File: src/rtl/apb2axi_fifo_ctl_if.sv
// apb2axi_fifo_ctl_if: push/pop valid-ready bundle for the APB-to-AXI buffer FIFO.
// The slave modport is the FIFO's view; the master modport is the producer/consumer side.
interface apb2axi_fifo_ctl_if #(
   parameter int ENTRY_WIDTH = 64
);
   logic                   push_vld;
   logic                   push_rdy;
   logic [ENTRY_WIDTH-1:0] push_data;
   logic                   pop_vld;
   logic                   pop_rdy;
   logic [ENTRY_WIDTH-1:0] pop_data;

   modport master (
      output push_vld, push_data, pop_rdy,
      input  push_rdy, pop_vld, pop_data
   );

   modport slave (
      input  push_vld, push_data, pop_rdy,
      output push_rdy, pop_vld, pop_data
   );
endinterface

File: src/rtl/apb2axi_fifo_ctl.sv
// apb2axi_fifo_ctl: arbitrary-depth valid/ready FIFO with occupancy level,
// almost-full/almost-empty flags, synchronous flush and high-water-mark.
// The read port is first-word fall-through straight out of the register array.
// Optional zero-latency empty bypass is enabled with `define APB2AXI_FIFO_BYPASS_EN.
module apb2axi_fifo_ctl #(
   parameter int ENTRY_WIDTH = 64,
   parameter int FIFO_DEPTH  = 16,
   parameter int AF_THRESH   = FIFO_DEPTH - 2,
   parameter int AE_THRESH   = 1,
   localparam int PTR_W      = (FIFO_DEPTH > 1) ? $clog2(FIFO_DEPTH) : 1,
   localparam int CNT_W      = $clog2(FIFO_DEPTH + 1)
) (
   input  logic                    clk,
   input  logic                    reset,
   input  logic                    flush,
   input  logic                    hwm_clr,
   apb2axi_fifo_ctl_if.slave       bus,
   output logic [CNT_W-1:0]        level,
   output logic                    almost_full,
   output logic                    almost_empty,
   output logic [CNT_W-1:0]        hwm
);

   logic [ENTRY_WIDTH-1:0] mem [FIFO_DEPTH];

   logic [PTR_W-1:0] wrPtr_q, wrPtr_d;
   logic [PTR_W-1:0] rdPtr_q, rdPtr_d;
   logic [CNT_W-1:0] level_q, level_d;
   logic [CNT_W-1:0] hwm_q, hwm_d;

   logic empty;
   logic full;
   logic pushRdy;
   logic popVld;
   logic doPush;
   logic doPop;

   assign empty   = (level_q == '0);
   assign full    = (level_q == CNT_W'(FIFO_DEPTH));
   assign pushRdy = !full && !flush;

`ifdef APB2AXI_FIFO_BYPASS_EN
   logic bypass;
   assign bypass       = empty && bus.push_vld && bus.pop_rdy && !flush;
   assign popVld       = (!empty && !flush) || bypass;
   assign bus.pop_data = bypass ? bus.push_data : mem[rdPtr_q];
   assign doPush       = bus.push_vld && pushRdy && !bypass;
`else
   assign popVld       = !empty && !flush;
   assign bus.pop_data = mem[rdPtr_q];
   assign doPush       = bus.push_vld && pushRdy;
`endif

   assign doPop        = popVld && bus.pop_rdy && !empty;
   assign bus.push_rdy = pushRdy;
   assign bus.pop_vld  = popVld;

   assign level        = level_q;
   assign hwm          = hwm_q;
   assign almost_full  = (level_q >= CNT_W'(AF_THRESH));
   assign almost_empty = (level_q <= CNT_W'(AE_THRESH));

   // Next-state for pointers, level and high-water-mark; flush overrides everything.
   always_comb begin
      wrPtr_d = wrPtr_q;
      rdPtr_d = rdPtr_q;
      level_d = level_q;
      hwm_d   = hwm_q;
      if (flush) begin
         wrPtr_d = '0;
         rdPtr_d = '0;
         level_d = '0;
         hwm_d   = '0;
      end else begin
         if (doPush) begin
            wrPtr_d = (wrPtr_q == PTR_W'(FIFO_DEPTH - 1)) ? '0 : wrPtr_q + PTR_W'(1);
         end
         if (doPop) begin
            rdPtr_d = (rdPtr_q == PTR_W'(FIFO_DEPTH - 1)) ? '0 : rdPtr_q + PTR_W'(1);
         end
         if (doPush && !doPop) begin
            level_d = level_q + CNT_W'(1);
         end else if (doPop && !doPush) begin
            level_d = level_q - CNT_W'(1);
         end
         if (hwm_clr) begin
            hwm_d = level_d;
         end else if (level_d > hwm_q) begin
            hwm_d = level_d;
         end
      end
   end

   // Control state registers, cleared asynchronously so reset takes effect mid-transfer.
   always_ff @(posedge clk or posedge reset) begin
      if (reset) begin
         wrPtr_q <= '0;
         rdPtr_q <= '0;
         level_q <= '0;
         hwm_q   <= '0;
      end else begin
         wrPtr_q <= wrPtr_d;
         rdPtr_q <= rdPtr_d;
         level_q <= level_d;
         hwm_q   <= hwm_d;
      end
   end

   // Storage array is deliberately left unreset; only accepted pushes write it.
   always_ff @(posedge clk) begin
      if (doPush) begin
         mem[wrPtr_q] <= bus.push_data;
      end
   end

endmodule

File: src/flat_wrapper.sv
// flat-port wrapper written by rule: the top's interface ports become plain ports
module apb2axi_fifo_ctl_flat 
#(
   parameter int ENTRY_WIDTH = 64,
   parameter int FIFO_DEPTH  = 16,
   parameter int AF_THRESH   = FIFO_DEPTH - 2,
   parameter int AE_THRESH   = 1,
   localparam int PTR_W      = (FIFO_DEPTH > 1) ? $clog2(FIFO_DEPTH) : 1,
   localparam int CNT_W      = $clog2(FIFO_DEPTH + 1)
)
  (clk, reset, flush, hwm_clr, level, almost_full, almost_empty, hwm, bus_push_vld, bus_push_data, bus_pop_rdy, bus_push_rdy, bus_pop_vld, bus_pop_data);
  apb2axi_fifo_ctl_if #(.ENTRY_WIDTH(ENTRY_WIDTH)) bus_i ();
  input  logic clk;
  input  logic reset;
  input  logic flush;
  input  logic hwm_clr;
  output logic [CNT_W-1:0] level;
  output logic almost_full;
  output logic almost_empty;
  output logic [CNT_W-1:0] hwm;
  input wire logic [$bits(bus_i.push_vld)-1:0] bus_push_vld;
  input wire logic [$bits(bus_i.push_data)-1:0] bus_push_data;
  input wire logic [$bits(bus_i.pop_rdy)-1:0] bus_pop_rdy;
  output wire logic [$bits(bus_i.push_rdy)-1:0] bus_push_rdy;
  output wire logic [$bits(bus_i.pop_vld)-1:0] bus_pop_vld;
  output wire logic [$bits(bus_i.pop_data)-1:0] bus_pop_data;
  assign bus_i.push_vld = bus_push_vld;
  assign bus_i.push_data = bus_push_data;
  assign bus_i.pop_rdy = bus_pop_rdy;
  assign bus_push_rdy = bus_i.push_rdy;
  assign bus_pop_vld = bus_i.pop_vld;
  assign bus_pop_data = bus_i.pop_data;
  apb2axi_fifo_ctl #(.ENTRY_WIDTH(ENTRY_WIDTH), .FIFO_DEPTH(FIFO_DEPTH), .AF_THRESH(AF_THRESH), .AE_THRESH(AE_THRESH)) u_core (.clk(clk), .reset(reset), .flush(flush), .hwm_clr(hwm_clr), .bus(bus_i), .level(level), .almost_full(almost_full), .almost_empty(almost_empty), .hwm(hwm));
endmodule
File: config.mk
export PLATFORM = ihp-sg13g2
export DESIGN_NAME = apb2axi_fifo_ctl_flat
export DESIGN_NICKNAME = d
export VERILOG_FILES = /design/src/rtl/apb2axi_fifo_ctl_if.sv /design/src/rtl/apb2axi_fifo_ctl.sv /design/src/flat_wrapper.sv
export SDC_FILE = /design/constraint.sdc
export NUM_CORES = 1
export LEC_CHECK = 0
export BUFFER_PORTS_ARGS = -buffer_cell sg13g2_buf_2
export CAP_MARGIN = 10
export CORE_MARGIN = 17
export CORE_UTILIZATION = 60
export CTS_CLUSTER_SIZE = 6
export DETAILED_ROUTE_END_ITERATION = 6
export PLACE_DENSITY = 0.84
export SETUP_SLACK_MARGIN = 0.02
export SKIP_CTS_REPAIR_TIMING = 1
export SLEW_MARGIN = 25
export SYNTH_ARGS = -nofsm -noshare
export SYNTH_HDL_FRONTEND = slang
export SYNTH_SLANG_ARGS = --single-unit
File: constraint.sdc
create_clock -name clk -period 4.1 [get_ports clk]
set_input_delay 0.82 -clock clk [delete_from_list [all_inputs] [get_ports clk]]
set_output_delay 0.82 -clock clk [all_outputs]
set_load 0.05 [all_outputs]
File: ihp-sg13g2_excerpts/config.mk
# Some lines of ihp-sg13g2/config.mk
# A value set with ?= is a default, which the design's own settings replace.
export DONT_USE_CELLS += \
sg13g2_lgcp_1 \
sg13g2_sighold \
sg13g2_slgcp_1 \
sg13g2_dfrbp_2
export IO_PLACER_V ?= Metal2
export IO_PLACER_H ?= Metal3
export MIN_ROUTING_LAYER    ?= Metal2
export MAX_ROUTING_LAYER    ?= Metal5
File: ihp-sg13g2_excerpts/tech.lef
# Some lines of ihp-sg13g2/lef/sg13g2_tech.lef
LAYER Metal1
  TYPE ROUTING ;
  DIRECTION HORIZONTAL ;
  PITCH 0.42 ;
  WIDTH 0.16 ;
END Metal1
LAYER Metal2
  TYPE ROUTING ;
  DIRECTION VERTICAL ;
  PITCH 0.48 ;
  WIDTH 0.20 ;
END Metal2
LAYER Metal3
  TYPE ROUTING ;
  DIRECTION HORIZONTAL ;
  PITCH 0.42 ;
  WIDTH 0.20 ;
END Metal3
LAYER Metal4
  TYPE ROUTING ;
  DIRECTION VERTICAL ;
  PITCH 0.48 ;
  WIDTH 0.20 ;
END Metal4
LAYER Metal5
  TYPE ROUTING ;
  DIRECTION HORIZONTAL ;
  PITCH 0.42 ;
  WIDTH 0.20 ;
END Metal5
# Some lines of ihp-sg13g2/lef/sg13g2_stdcell.lef
SITE CoreSite
  CLASS CORE ;
  SIZE 0.48 BY 3.78 ;
END CoreSite
File: ihp-sg13g2_excerpts/setRC.tcl
# Some lines of ihp-sg13g2/setRC.tcl
# Resistance in kohm and capacitance in pF, per um of wire. Final timing uses extracted values instead.
set_layer_rc -layer Metal2 -resistance 2.53519E-03 -capacitance 1.69121E-04
set_layer_rc -layer Metal3 -resistance 1.54329E-03 -capacitance 1.82832E-04
set_layer_rc -layer Metal4 -resistance 6.31424E-04 -capacitance 1.66454E-04
set_layer_rc -layer Metal5 -resistance 6.84051E-04 -capacitance 8.57431E-05
set_wire_rc -signal -resistance 2.07259E-03 -capacitance 1.73072E-04
set_wire_rc -clock -resistance 2.48603E-03 -capacitance 1.44812E-04
File: ihp-sg13g2_excerpts/cells.lib
/* Parts of the Liberty data used for synthesis and timing (excerpt, values as in the source). It
   holds, for a selection of cell families, the type with the most instances after synthesis (run
   1). Some cells of the worst setup path after synthesis (run 1) are included. Some of that path's
   arcs have their delay table, with only the index points near the path's slews and loads. Other
   cells, attributes and tables are omitted. */
/* ihp-sg13g2/lib/sg13g2_stdcell_typ_1p20V_25C.lib */
library (sg13g2_stdcell_typ_1p20V_25C) {
  delay_model : table_lookup;
  capacitive_load_unit (1,pf);
  leakage_power_unit : "1pW";
  time_unit : "1ns";
  voltage_unit : "1V";
  nom_temperature : 25;
  nom_voltage : 1.2;
  operating_conditions (sg13g2_stdcell_typ_1p20V_25C) {
    process : 1;
    temperature : 25;
    voltage : 1.2;
  }
  lu_table_template (TIMING_DELAY_7x7ds1) {
    variable_1 : input_net_transition;
    variable_2 : total_output_net_capacitance;
  }
  cell (sg13g2_buf_1) {
    area : 7.2576;
    cell_leakage_power : 110.317;
    pin (X) {
      direction : "output";
      function : "A";
      timing () {
        related_pin : "A";
        timing_sense : positive_unate;
        timing_type : combinational;
        cell_fall (TIMING_DELAY_7x7ds1) {
          index_1 ("0.0186, 0.0966, 0.174");
          index_2 ("0.0234, 0.039, 0.0648");
          values ( \
            "0.107891, 0.142774, 0.200168", \
            "0.142136, 0.177085, 0.234525", \
            "0.163464, 0.198522, 0.256115" \
          );
        }
      }
    }
    pin (A) {
      direction : "input";
      capacitance : 0.00226339;
      rise_capacitance : 0.00229273;
      fall_capacitance : 0.00223405;
    }
  }
  cell (sg13g2_buf_4) {
    area : 14.5152;
    pin (X) {
      direction : "output";
      function : "A";
      timing () {
        related_pin : "A";
        timing_sense : positive_unate;
        timing_type : combinational;
        cell_fall (TIMING_DELAY_7x7ds1) {
          index_1 ("0.0186, 0.0966");
          index_2 ("0.001, 0.0936");
          values ( \
            "0.0624446, 0.126646", \
            "0.0998451, 0.165055" \
          );
        }
      }
    }
    pin (A) {
      direction : "input";
      capacitance : 0.00370215;
      rise_capacitance : 0.0038592;
      fall_capacitance : 0.00354511;
    }
  }
  cell (sg13g2_dfrbpq_1) {
    area : 48.9888;
    cell_leakage_power : 510.516;
    pin (Q) {
      direction : "output";
      function : "IQ";
    }
    pin (CLK) {
      direction : "input";
      capacitance : 0.00276968;
      rise_capacitance : 0.00296935;
      fall_capacitance : 0.00253673;
    }
    pin (D) {
      direction : "input";
      capacitance : 0.00141962;
      rise_capacitance : 0.00140953;
      fall_capacitance : 0.00142972;
    }
    pin (RESET_B) {
      direction : "input";
      capacitance : 0.00508666;
      rise_capacitance : 0.00509659;
      fall_capacitance : 0.00507838;
    }
    ff (IQ,IQN) {
      clear : "RESET_B'";
      clocked_on : "CLK";
      next_state : "D";
    }
  }
  cell (sg13g2_mux2_1) {
    area : 18.144;
    cell_leakage_power : 246.339;
    pin (X) {
      direction : "output";
      function : "(!S*A0)+(S*A1)";
    }
    pin (A0) {
      direction : "input";
      capacitance : 0.00278055;
      rise_capacitance : 0.00282301;
      fall_capacitance : 0.00273808;
    }
    pin (A1) {
      direction : "input";
      capacitance : 0.00288461;
      rise_capacitance : 0.0029269;
      fall_capacitance : 0.00284232;
    }
    pin (S) {
      direction : "input";
      capacitance : 0.00505031;
      rise_capacitance : 0.00509659;
      fall_capacitance : 0.00500403;
    }
  }
  cell (sg13g2_nand2_1) {
    area : 7.2576;
    cell_leakage_power : 81.2456;
    pin (Y) {
      direction : "output";
      function : "!(A*B)";
    }
    pin (A) {
      direction : "input";
      capacitance : 0.00288593;
      rise_capacitance : 0.00292764;
      fall_capacitance : 0.00284422;
    }
    pin (B) {
      direction : "input";
      capacitance : 0.00297812;
      rise_capacitance : 0.00309603;
      fall_capacitance : 0.0028602;
    }
  }
  cell (sg13g2_nor2_1) {
    area : 7.2576;
    cell_leakage_power : 82.9235;
    pin (Y) {
      direction : "output";
      function : "!(A+B)";
      timing () {
        related_pin : "A";
        timing_sense : negative_unate;
        timing_type : combinational;
        cell_rise (TIMING_DELAY_7x7ds1) {
          index_1 ("0.0966, 0.174");
          index_2 ("0.039, 0.0648");
          values ( \
            "0.294121, 0.442904", \
            "0.322426, 0.471306" \
          );
        }
      }
    }
    pin (A) {
      direction : "input";
      capacitance : 0.00304068;
      rise_capacitance : 0.00301218;
      fall_capacitance : 0.00306918;
    }
    pin (B) {
      direction : "input";
      capacitance : 0.00291906;
      rise_capacitance : 0.00299277;
      fall_capacitance : 0.00284534;
    }
  }
}
Word level (Yosys, flattened, before mapping) --
Memories as Yosys holds them, arrays and structs flattened. Cells that the tools add are included.
Storage, ports and cells: register bits 18, bits of input ports 70, memories 1, logic and storage cells 46, output and inout port bits 78, RAM bits 1024
Memories:
- u_core.mem | depth 16, bits a word 64, rd ports 1, clocked after Yosys merged registers in 0, wr ports 1, RTL line apb2axi_fifo_ctl.sv:24 | logic [ENTRY_WIDTH-1:0] mem [FIFO_DEPTH];
Operators by class: order comparisons 3, equality and inequality tests 3, reductions and logical operators 16, add/sub/neg operators 4, multiplexer cells 15
Operators by type and width (count):
- $mux W5 | 7
- $mux W4 | 6
- $add A4 B1 Y4 const B | 2
- $eq A4 B4 Y1 const B | 2
- $logic_and A1 B1 Y1 | 7
- $add A5 B1 Y5 const B | 1
- $eq A5 B5 Y1 const B | 1
- $ge A5 B4 Y1 const B | 1
- $gt A5 B5 Y1 | 1
- $le A5 B1 Y1 const B | 1
- $logic_not A1 Y1 | 5
- $logic_not A5 Y1 | 1
- $sub A5 B1 Y5 const B | 1
- $reduce_bool A2 Y1 | 2
- $reduce_bool A3 Y1 | 1
- $mux W1 | 2

Logic depth before layout (Yosys ltp) --
Gate-level depths: netlist (run 1).
word-level depth 13, mapped depth 13, gate-level depth less buffers 9

Worst setup path before layout (run 1) --
No wires, ideal clock.
path type input -> output, start in flush, end out bus_push_rdy, data arrival time 1.524 ns, stages on the path 4, path buffers 3, required time 3.280 ns, slack 1.756 ns, path through buf_4 buf_1 buf_1 nor2_1
On the way: longest elaborated chain between the ends 2
RTL lines:
- start: declaration | RTL line flat_wrapper.sv:15 | input logic flush;
- $logic_not A1 Y1 | RTL line apb2axi_fifo_ctl.sv:40 | assign pushRdy = !full && !flush;
- $logic_and A1 B1 Y1 | RTL line apb2axi_fifo_ctl.sv:40
- end: declaration | RTL line flat_wrapper.sv:24 | output wire logic [$bits(bus_i.push_rdy)-1:0] bus_push_rdy;
No other way between the ends.

Worst setup path after layout (run 1) --
start reg u_core.rdPtr_q[1], end out bus_pop_data[43]
On the way: longest elaborated chain between the ends 1
RTL lines:
- start: declaration | RTL line apb2axi_fifo_ctl.sv:27 | logic [PTR_W-1:0] rdPtr_q, rdPtr_d;
- start signal: assignment | RTL line apb2axi_fifo_ctl.sv:103 | rdPtr_q <= rdPtr_d;
- $mem_v2 Z16 W64
- end: declaration | RTL line flat_wrapper.sv:26 | output wire logic [$bits(bus_i.pop_data)-1:0] bus_pop_data;
No other way between the ends.

Cells and area after synthesis (run 1), for the excerpt's cell types --
Cells by type:
- mux2_1 | count 1095, area 19867.7 um^2
- dfrbpq_1 | count 1042, area 51046.3 um^2
- buf_1 | count 227, area 1647.5 um^2
- buf_4 | count 65, area 943.5 um^2
- nand2_1 | count 37, area 268.5 um^2
- nor2_1 | count 34, area 246.8 um^2
- types not in the excerpt (28) | count 558, area 13527.4 um^2
- total | count 3058, area 87547.7 um^2

Cell delays on the worst setup path before layout (run 1) --
No wires, ideal clock.
Launch: path type input -> output, arrival at the input port 0.8200 ns
Arc by arc:
- buf_4 | arc A -> X, edges fall -> fall, input transition 0.0000 ns, fanout 6, output load 0.0150 pF, arc delay 0.0632 ns
- buf_1 | arc A -> X, edges fall -> fall, input transition 0.0260 ns, fanout 10, output load 0.0288 pF, arc delay 0.1233 ns
- buf_1 | arc A -> X, edges fall -> fall, input transition 0.0960 ns, fanout 10, output load 0.0307 pF, arc delay 0.1582 ns
- nor2_1 | arc A -> Y, edges fall -> rise, input transition 0.1020 ns, fanout 1, output load 0.0500 pF, arc delay 0.3595 ns
End of the path: data arrival time 1.5242 ns, required time 3.2800 ns, slack 1.7558 ns

==> results.toml, run 1 <==
[timing]
rsz0062_at_grt = "no"
finalHoldViolCount = 0
setup_tns_ps = 0
fin_ws_ps = 600.2
relSlewSlack = 0.6751
fmax_mhz = 285.7
skew_ps = 11.84
drv_fanout = 1
finalCritPeriodShare = 0.8536
period_minus_slack_ps = 3500
setup_viol = 0
holdWs_ps = 312.9
worst_pin_slew_ps = 814.7
slew_violations = 0

[finish]
final_cells = 4546
num_antenna_cells = 0
layout_common_cells = "1,095 x mux2_1, 1,042 x dfrbpq_1, 1,024 x tiehi, 407 x buf_1, 269 x mux4_1"
final_common_cell = "mux2_1"
fill_cells = 5134
drive_gt1_frac = 0.09349
area_growth_pct = 21.93
nets = 4603

[die]
io_pins = 148
rows = 100
die_y_um = 416.0
initial_core_util = 0.6069
coreArea_um2 = 144200
tap-cell-count = 0
die_width_um = 416.0
die_area_um2 = 173000

[yosys]
synthCells = 3058
ys_seq_area_frac = 0.5831
synth_warnings = 1
synth.avg_cell_area_um2 = 28.63
synthXorXnorAreaFrac = 0.001824
muxShareOfSynthArea = 0.3440
syn_area_um2 = 87550
synth_simple_gate_area_frac = 0.01596
synthDistinctLibCells = 34
synth_comb_area_leader = "multiplexers"
synth_compound_area_frac = 0.01259
ys_ff_latch = 1042

[worst_setup_path]
path_cells = "buf_1 > buf_1 > buf_1 > buf_1 > mux4_1 > mux4_1 > buf_2"
critPathLaunchType = "flop"
crit_arrival_ps = 2680
max_stage_delay_ps = 360
cp.required_ps = 3280
rr_startpoint = "u_core.level[3]"
cpMostUsedCell = "buf_1"
slowest_stage = "buf_1"
path_class = "reg -> out"
path_max_fanout = 8
r2r_slack_ps = 1570
reg2reg_to = "u_core.mem[6][14]"
crit_path_end_kind = "output port"
r2r_cells = 7

[drt]
num_vias = 28220
avgViaCountPerCell = 6.208
totalWireLength_um = 161400
antenna_left = 0
drt_pass1_iterations = 5
wl_per_cell_um = 35.51
drc_errors = 0
drt_iter0_drc = 1486

[power_and_ir_drop]
p_leak_uw = 3.256
ir_worst_vdd_v = 0.003597
power_uw = 30250
pwr_density_cell_nw_per_um2 = 283.4

[hold_path]
hold_path_class = "reg -> reg"
min_path_cells = 1
hold_start = "u_core.mem[2][5]"
worstHoldEndpoint = "u_core.mem[2][5]"

[clocking]
cts_buffer_depth = 4
clk_pin_slew_worst_paths_ps = 20
cts_tree = "built"
cts_buffers = 223
htree_levels = 5
clk_latency_ps = 410
clock-sinks = 1042
cts_root_buf = "buf_16"

[flow_run]
cap_violations = 0

[placement]
port_buffers = 147
place_ws_ps = 1018
hpwlAfterDp_um = 114000
globalplace.congestion = 0.4770
placed_cells = 4308

[global_route]
grt-ovfl-total = 0
antenna_found_initial = 1
grt_pass1_wl_um = 241100
grt_max_degree = 17
grt_pass1_vias = 30420
grt.total_usage = 0.1190

[outcome]
status = "finished, violations left"
violations = "fanout limit"
-- registers in the layout, indices dropped and copies added, names as in the netlist --
register        cells
u_core.rdPtr_q      4
u_core.mem       1024
u_core.wrPtr_q      4
u_core.hwm          5
u_core.level        5
-- metal layers --
layer | up-vias | global-route usage | wire [um]
Metal5 | - | 0 | 41
Metal4 | 7 | 0.001512 | 3659
Metal3 | 549 | 0.1853 | 68890
Metal2 | 13320 | 0.3000 | 88830
Metal1 | 14350 | - | -
-- cells by family (layout without fill, tap and decap cells) --
kind of cell / after synthesis / after routing
multiplexers: 1364 / 1364
buffers and inverters: 379 / 844
XOR/XNOR: 11 / 11
flip-flops: 1042 / 1042
AO/OA/AOI/OAI: 101 / 101
other: 1 / 1024
AND/OR/NAND/NOR: 160 / 160
-- Yosys cell counts, drive strengths merged --
cell type     n  area, um2
mux2       1095      19870
dfrbpq     1042      51050
buf         362       3625
mux4        269      10250
nand2        37      268.5
nor2         34      246.8
a21oi        29      274.0
o21ai        25      226.8
a221oi       23      333.8
a22oi        20      217.0
inv          17      92.53
nand2b       17      159.7
nor2b        16      145.2
nand3        15      136.1
nor3         11      107.0
and2          9      81.65
or2           7      63.50
xnor2         6      87.09
xor2          5      72.58
a21o          4      50.80
and3          4      50.80
nor4          4      54.43
and4          2      29.03
nand3b        2      25.40
or4           2      29.03
tiehi         1      7.258
-- worst max path at each step --
stage                      startpoint  slack (ps)          endpoint  depth (start not counted)
floorplan                       flush        1760      bus_push_rdy                          4
global placement    u_core.rdPtr_q[1]        1070  bus_pop_data[43]                          7
detailed placement  u_core.rdPtr_q[1]        1020  bus_pop_data[43]                          7
CTS                 u_core.rdPtr_q[1]         520  bus_pop_data[43]                          7
global route        u_core.rdPtr_q[1]         390  bus_pop_data[43]                          7
finish              u_core.rdPtr_q[1]         600  bus_pop_data[43]                          7
-- worst max-delay path: cells and delay by family (launching register included) --
| kind | cells | cell delay [ps] |
|---|---|---|
| muxes | 2 | 510 |
| DFF | 1 | 290 |
| buffers and inverters | 5 | 1460 |
-- area by class of cell --
class / count / area (um2) / area share
repair buffers: 589 / 4641 / 0.04348
flip-flops and latches: 1042 / 51050 / 0.4782
tie cells: 1024 / 7432 / 0.06962
multi-input cells: 1636 / 32780 / 0.3071
inverters: 17 / 92.53 / 0.0008669
clock inverters: 1 / 7.258 / 0.00006799
clock buffers: 237 / 10750 / 0.1007
-- report_power, final --
group,switching (uW),internal [uW],total [uW]
combinational,1540,1610,3150
clock,3510,8390,11900
sequential,321,14900,15200
-- metrics by stage --
stage	cell area (um2)	utilization
after floorplan	94970	-
after global placement	95990	0.6655
after detailed placement	95990	0.6655
after CTS	106700	0.7400
after global routing	106700	0.7400
final	106700	0.7400
Note: power is estimated with default switching activity, not from simulation.
==> inputs of run 2 (changes only) <==
Settings changed: CORE_UTILIZATION 60 to 59, PLACE_DENSITY 0.84 to 0.83.
==> results.toml, run 2 (synthesized netlist as in run 1, its figures left out) <==
[die]
die_y_um = 419.2
initial_core_util = 0.5964
coreArea_um2 = 146800
rows = 101
die_area_um2 = 175700
tap-cell-count = 0
io_pins = 148
die_width_um = 419.2

[timing]
fmax_mhz = 286.9
setup_viol = 0
fin_ws_ps = 614.1
finalHoldViolCount = 0
drv_fanout = 1
slew_violations = 0
finalCritPeriodShare = 0.8502
worst_pin_slew_ps = 871.1
skew_ps = 11.46
period_minus_slack_ps = 3486
rsz0062_at_grt = "no"
relSlewSlack = 0.6526
setup_tns_ps = 0

[finish]
num_antenna_cells = 0
layout_common_cells = "1,095 x mux2_1, 1,042 x dfrbpq_1, 1,024 x tiehi, 407 x buf_1, 269 x mux4_1"
drive_gt1_frac = 0.09209
largest_reg_flops = 1024
area_growth_pct = 21.84
final_cell_area_um2 = 106700
final_common_cell = "mux2_1"
nets = 4596
fill_cells = 5388
top_register = "u_core.mem"

[clocking]
htree_levels = 5
clk_pin_slew_worst_paths_ps = 20
clock-sinks = 1042
clk_latency_ps = 420
cts_buffers = 223
cts_buffer_depth = 4
cts_root_buf = "buf_16"
cts_tree = "built"

[power_and_ir_drop]
ir_worst_vdd_v = 0.006073
p_leak_uw = 3.410
pwr_density_cell_nw_per_um2 = 283.7

[placement]
placed_area_um2 = 95910
globalplace.congestion = 0.4759
port_buffers = 147
place_ws_ps = 1001
hpwlAfterDp_um = 113300

[global_route]
antenna_found_initial = 0
grt-ovfl-total = 0
grt_pass1_wl_um = 242300
grt.total_usage = 0.1169
grt_max_degree = 17
grt_pass1_vias = 31040

[worst_setup_path]
r2r_slack_ps = 1500
crit_arrival_ps = 2670
reg2reg_to = "u_core.mem[1][5]"
path_cells = "buf_1 > buf_1 > buf_1 > buf_1 > buf_1 > mux4_1 > mux4_1 > buf_2"
rr_startpoint = "u_core.level[0]"
critPathLaunchType = "flop"
path_max_fanout = 8
cpMostUsedCell = "buf_1"
r2r_cells = 8
path_class = "reg -> out"
cp.required_ps = 3280
crit_path_end_kind = "output port"
max_stage_delay_ps = 350
slowest_stage = "buf_1"

[drt]
drc_errors = 0
avgViaCountPerCell = 6.167
totalWireLength_um = 160500
wl_per_cell_um = 35.35
antenna_left = 0
drt_iter0_drc = 1242
num_vias = 27990
drt_pass1_iterations = 4

[hold_path]
hold_start = "u_core.mem[13][0]"
min_path_cells = 1
worstHoldEndpoint = "u_core.mem[13][0]"
hold_path_class = "reg -> reg"

[outcome]
status = "finished, violations left"
violations = "fanout limit"

[flow_run]
cap_violations = 0
## run 2: changes by cell type in the layout (fill, tap and decap cells not counted)
| cell | before | now |
|---|---|---|
| buf_2 | 177 | 172 |
| buf_4 | 4 | 2 |
## run 2: per-layer routing
metal,global-route usage,vias to the layer above,wire length (um)
Metal1,-,14310,-
Metal2,0.2880,13320,87120
Metal3,0.1886,355,71110
Metal4,0.0007097,4,2215
Metal5,0,-,11
## run 2: stage by stage
step	total power, uW	utilization	instances	hold WS [ps]
after global routing	30920	0.7267	4539	321.1
after floorplan	17630	-	4081	297.0
final	30260	0.7267	4539	312.1
after CTS	30270	0.7267	4539	315.7
after detailed placement	18400	0.6534	4301	307.9
after global placement	18340	0.6534	4301	307.8
## run 2: worst max path at each step
stage | start | endpoint | depth (start not counted)
after floorplan | flush | bus_push_rdy | 4
after global placement | bus_push_vld | u_core.mem[6][40] | 7
after detailed placement | bus_push_vld | u_core.mem[1][5] | 8
after CTS | u_core.rdPtr_q[1] | bus_pop_data[32] | 8
after global routing | u_core.rdPtr_q[1] | bus_pop_data[37] | 8
final | u_core.rdPtr_q[1] | bus_pop_data[32] | 8
## run 2: report_power, final
group | switching (uW) | total, uW | internal, uW
Clock | 3520 | 11900 | 8390
Combinational | 1550 | 3160 | 1610
Sequential | 315 | 15200 | 14900
## run 2: critical path, delay by kind of cell (launching register included)
kind	cells	cell delay, ps
buffers and inverters	6	1560
muxes	2	500
DFF	1	180
## run 2: area by class of cell
class	instances	area (um2)	area share
clock inverter	1	7.258	0.00006804
multi-input combinational	1636	32780	0.3073
tie	1024	7432	0.06967
timing repair buffer	582	4567	0.04281
sequential	1042	51050	0.4785
clock buffer	237	10750	0.1008
inverter	17	92.53	0.0008675
==> inputs of run 3 (changes only) <==
--- a/config.mk
+++ b/config.mk
@@ -8,5 +8,4 @@
 export BUFFER_PORTS_ARGS = -buffer_cell sg13g2_buf_2
 export CAP_MARGIN = 10
-export CORE_MARGIN = 17
 export CORE_UTILIZATION = 59
 export CTS_CLUSTER_SIZE = 6
==> constraint.sdc (replaced) <==
create_clock -name clk -period 4.2 [get_ports clk]
set_input_delay 0.21 -clock clk [delete_from_list [all_inputs] [get_ports clk]]
set_output_delay 0.21 -clock clk [all_outputs]
set_load 0.05 [all_outputs]
==> results.toml, run 3 (synthesized netlist as in run 1, its figures left out) <==
[finish]
seq_area_um2 = 51050
top_register = "u_core.mem"
layout_common_cells = "1,095 x mux2_1, 1,042 x dfrbpq_1, 1,024 x tiehi, 401 x buf_1, 269 x mux4_1"
final_cells = 4586
num_antenna_cells = 0
area_growth_pct = 22.83
final_common_cell = "mux2_1"
largest_reg_flops = 1024
drive_gt1_frac = 0.08918
fill_cells = 5289
multi_input_area_um2 = 32780
nets = 4643

[worst_setup_path]
cpMostUsedCell = "buf_1"
crit_arrival_ps = 2890
path_class = "reg -> out"
path_cells = "buf_2 > buf_2 > buf_1 > buf_1 > buf_1 > buf_1 > mux4_1 > mux4_1 > buf_2"
slowest_stage = "buf_1"
path_max_fanout = 8
max_stage_delay_ps = 340
rr_startpoint = "u_core.level[1]"
crit_path_end_kind = "output port"
cp.required_ps = 3990
startpoint = "u_core.rdPtr_q[1]"
critPathLaunchType = "flop"

[die]
io_pins = 148
die_y_um = 420.2
rows = 101
die_area_um2 = 176600
coreArea_um2 = 146800
tap-cell-count = 0
die_width_um = 420.2
initial_core_util = 0.5964

[clocking]
clock-sinks = 1042
clk_latency_ps = 410
cts_root_buf = "buf_16"
clk_pin_slew_worst_paths_ps = 20
htree_levels = 5
cts_tree = "built"
cts_buffer_depth = 4
cts_buffers = 223

[placement]
placed_cells = 4286
hpwlAfterDp_um = 112200
port_buffers = 147
globalplace.congestion = 0.4726
place_ws_ps = 1548

[timing]
drv_fanout = 1
finalHoldViolCount = 0
fin_ws_ps = 1102
slew_violations = 0
setup_tns_ps = 0
rsz0062_at_grt = "no"
period_minus_slack_ps = 3098
skew_ps = 10.33
fmax_mhz = 322.8
relSlewSlack = 0.6764
finalCritPeriodShare = 0.7376
worst_pin_slew_ps = 811.4
setup_viol = 0

[global_route]
antenna_found_initial = 0
grt.total_usage = 0.1143
grt_pass1_wl_um = 237700
grt_pass1_vias = 30610
grt-ovfl-total = 0
grt_max_degree = 17

[outcome]
status = "finished, violations left"
violations = "fanout limit"

[drt]
num_vias = 27860
route.metal3.wl_um = 70300
totalWireLength_um = 158300
wl_metal4_um = 2346
drt_iter0_drc = 1341
drc_errors = 0
antenna_left = 0
wl_metal2_um = 85640
avgViaCountPerCell = 6.075
drt_pass1_iterations = 5
wl_per_cell_um = 34.51

[hold_path]
hold_start = "bus_push_vld"
hold_path_class = "in -> reg"

[flow_run]
cap_violations = 0

[power_and_ir_drop]
ir_worst_vdd_v = 0.004871
pwr_density_cell_nw_per_um2 = 274.8
p_leak_uw = 3.383
## run 3: final timing paths
| path | to | slack (ps) | cells after the start |
|---|---|---|---|
| hold / removal | u_core.wrPtr_q[0] | 80 | 4 |
| min in group asynchronous | u_core.hwm[4] | 100 | 2 |
| setup reg to reg | u_core.mem[7][28] | 1550 | 8 |
| setup / recovery | bus_pop_data[61] | 1100 | 9 |
| max in group asynchronous | u_core.rdPtr_q[3] | 3490 | 4 |
| hold reg to reg | u_core.mem[10][27] | 310 | 1 |
## run 3: cell type report
type,instances,area share
inverter,17,0.0008605
clock inverter,1,0.00006749
multi-input combinational,1636,0.3048
sequential,1042,0.4747
clock buffer,237,0.09997
timing repair buffer,629,0.05048
tie,1024,0.06911
## run 3: power breakdown
group | internal (uW) | switching [uW]
clock network | 8190 | 3430
logic | 1600 | 1490
registers | 14500 | 314
total | 24300 | 5230
## run 3: metal layers
metal,vias up,part of all wire,global-route usage
Metal4,0,0.015,0.001390
Metal2,13080,0.54,0.2791
Metal3,376,0.44,0.1853
Metal5,-,0,0
Metal1,14400,-,-
## run 3: through the flow
| stage | power, uW | hold slack, ps | cell area [um2] | utilization |
|---|---|---|---|---|
| after floorplan | 17210 | 297.0 | 94970 | - |
| after global placement | 17890 | 307.5 | 95760 | 0.6524 |
| after detailed placement | 17950 | 309.2 | 95760 | 0.6524 |
| after CTS | 29530 | -85.27 | 106500 | 0.7257 |
| after global routing | 30210 | 8.525 | 107500 | 0.7326 |
| final | 29550 | 79.75 | 107500 | 0.7326 |
## run 3: worst max-delay path, delay by kind of cell, from the launching register on
family / cells / cell delay, ps
buffers and inverters: 7 / 1720
flip-flops: 1 / 240
multiplexers: 2 / 520
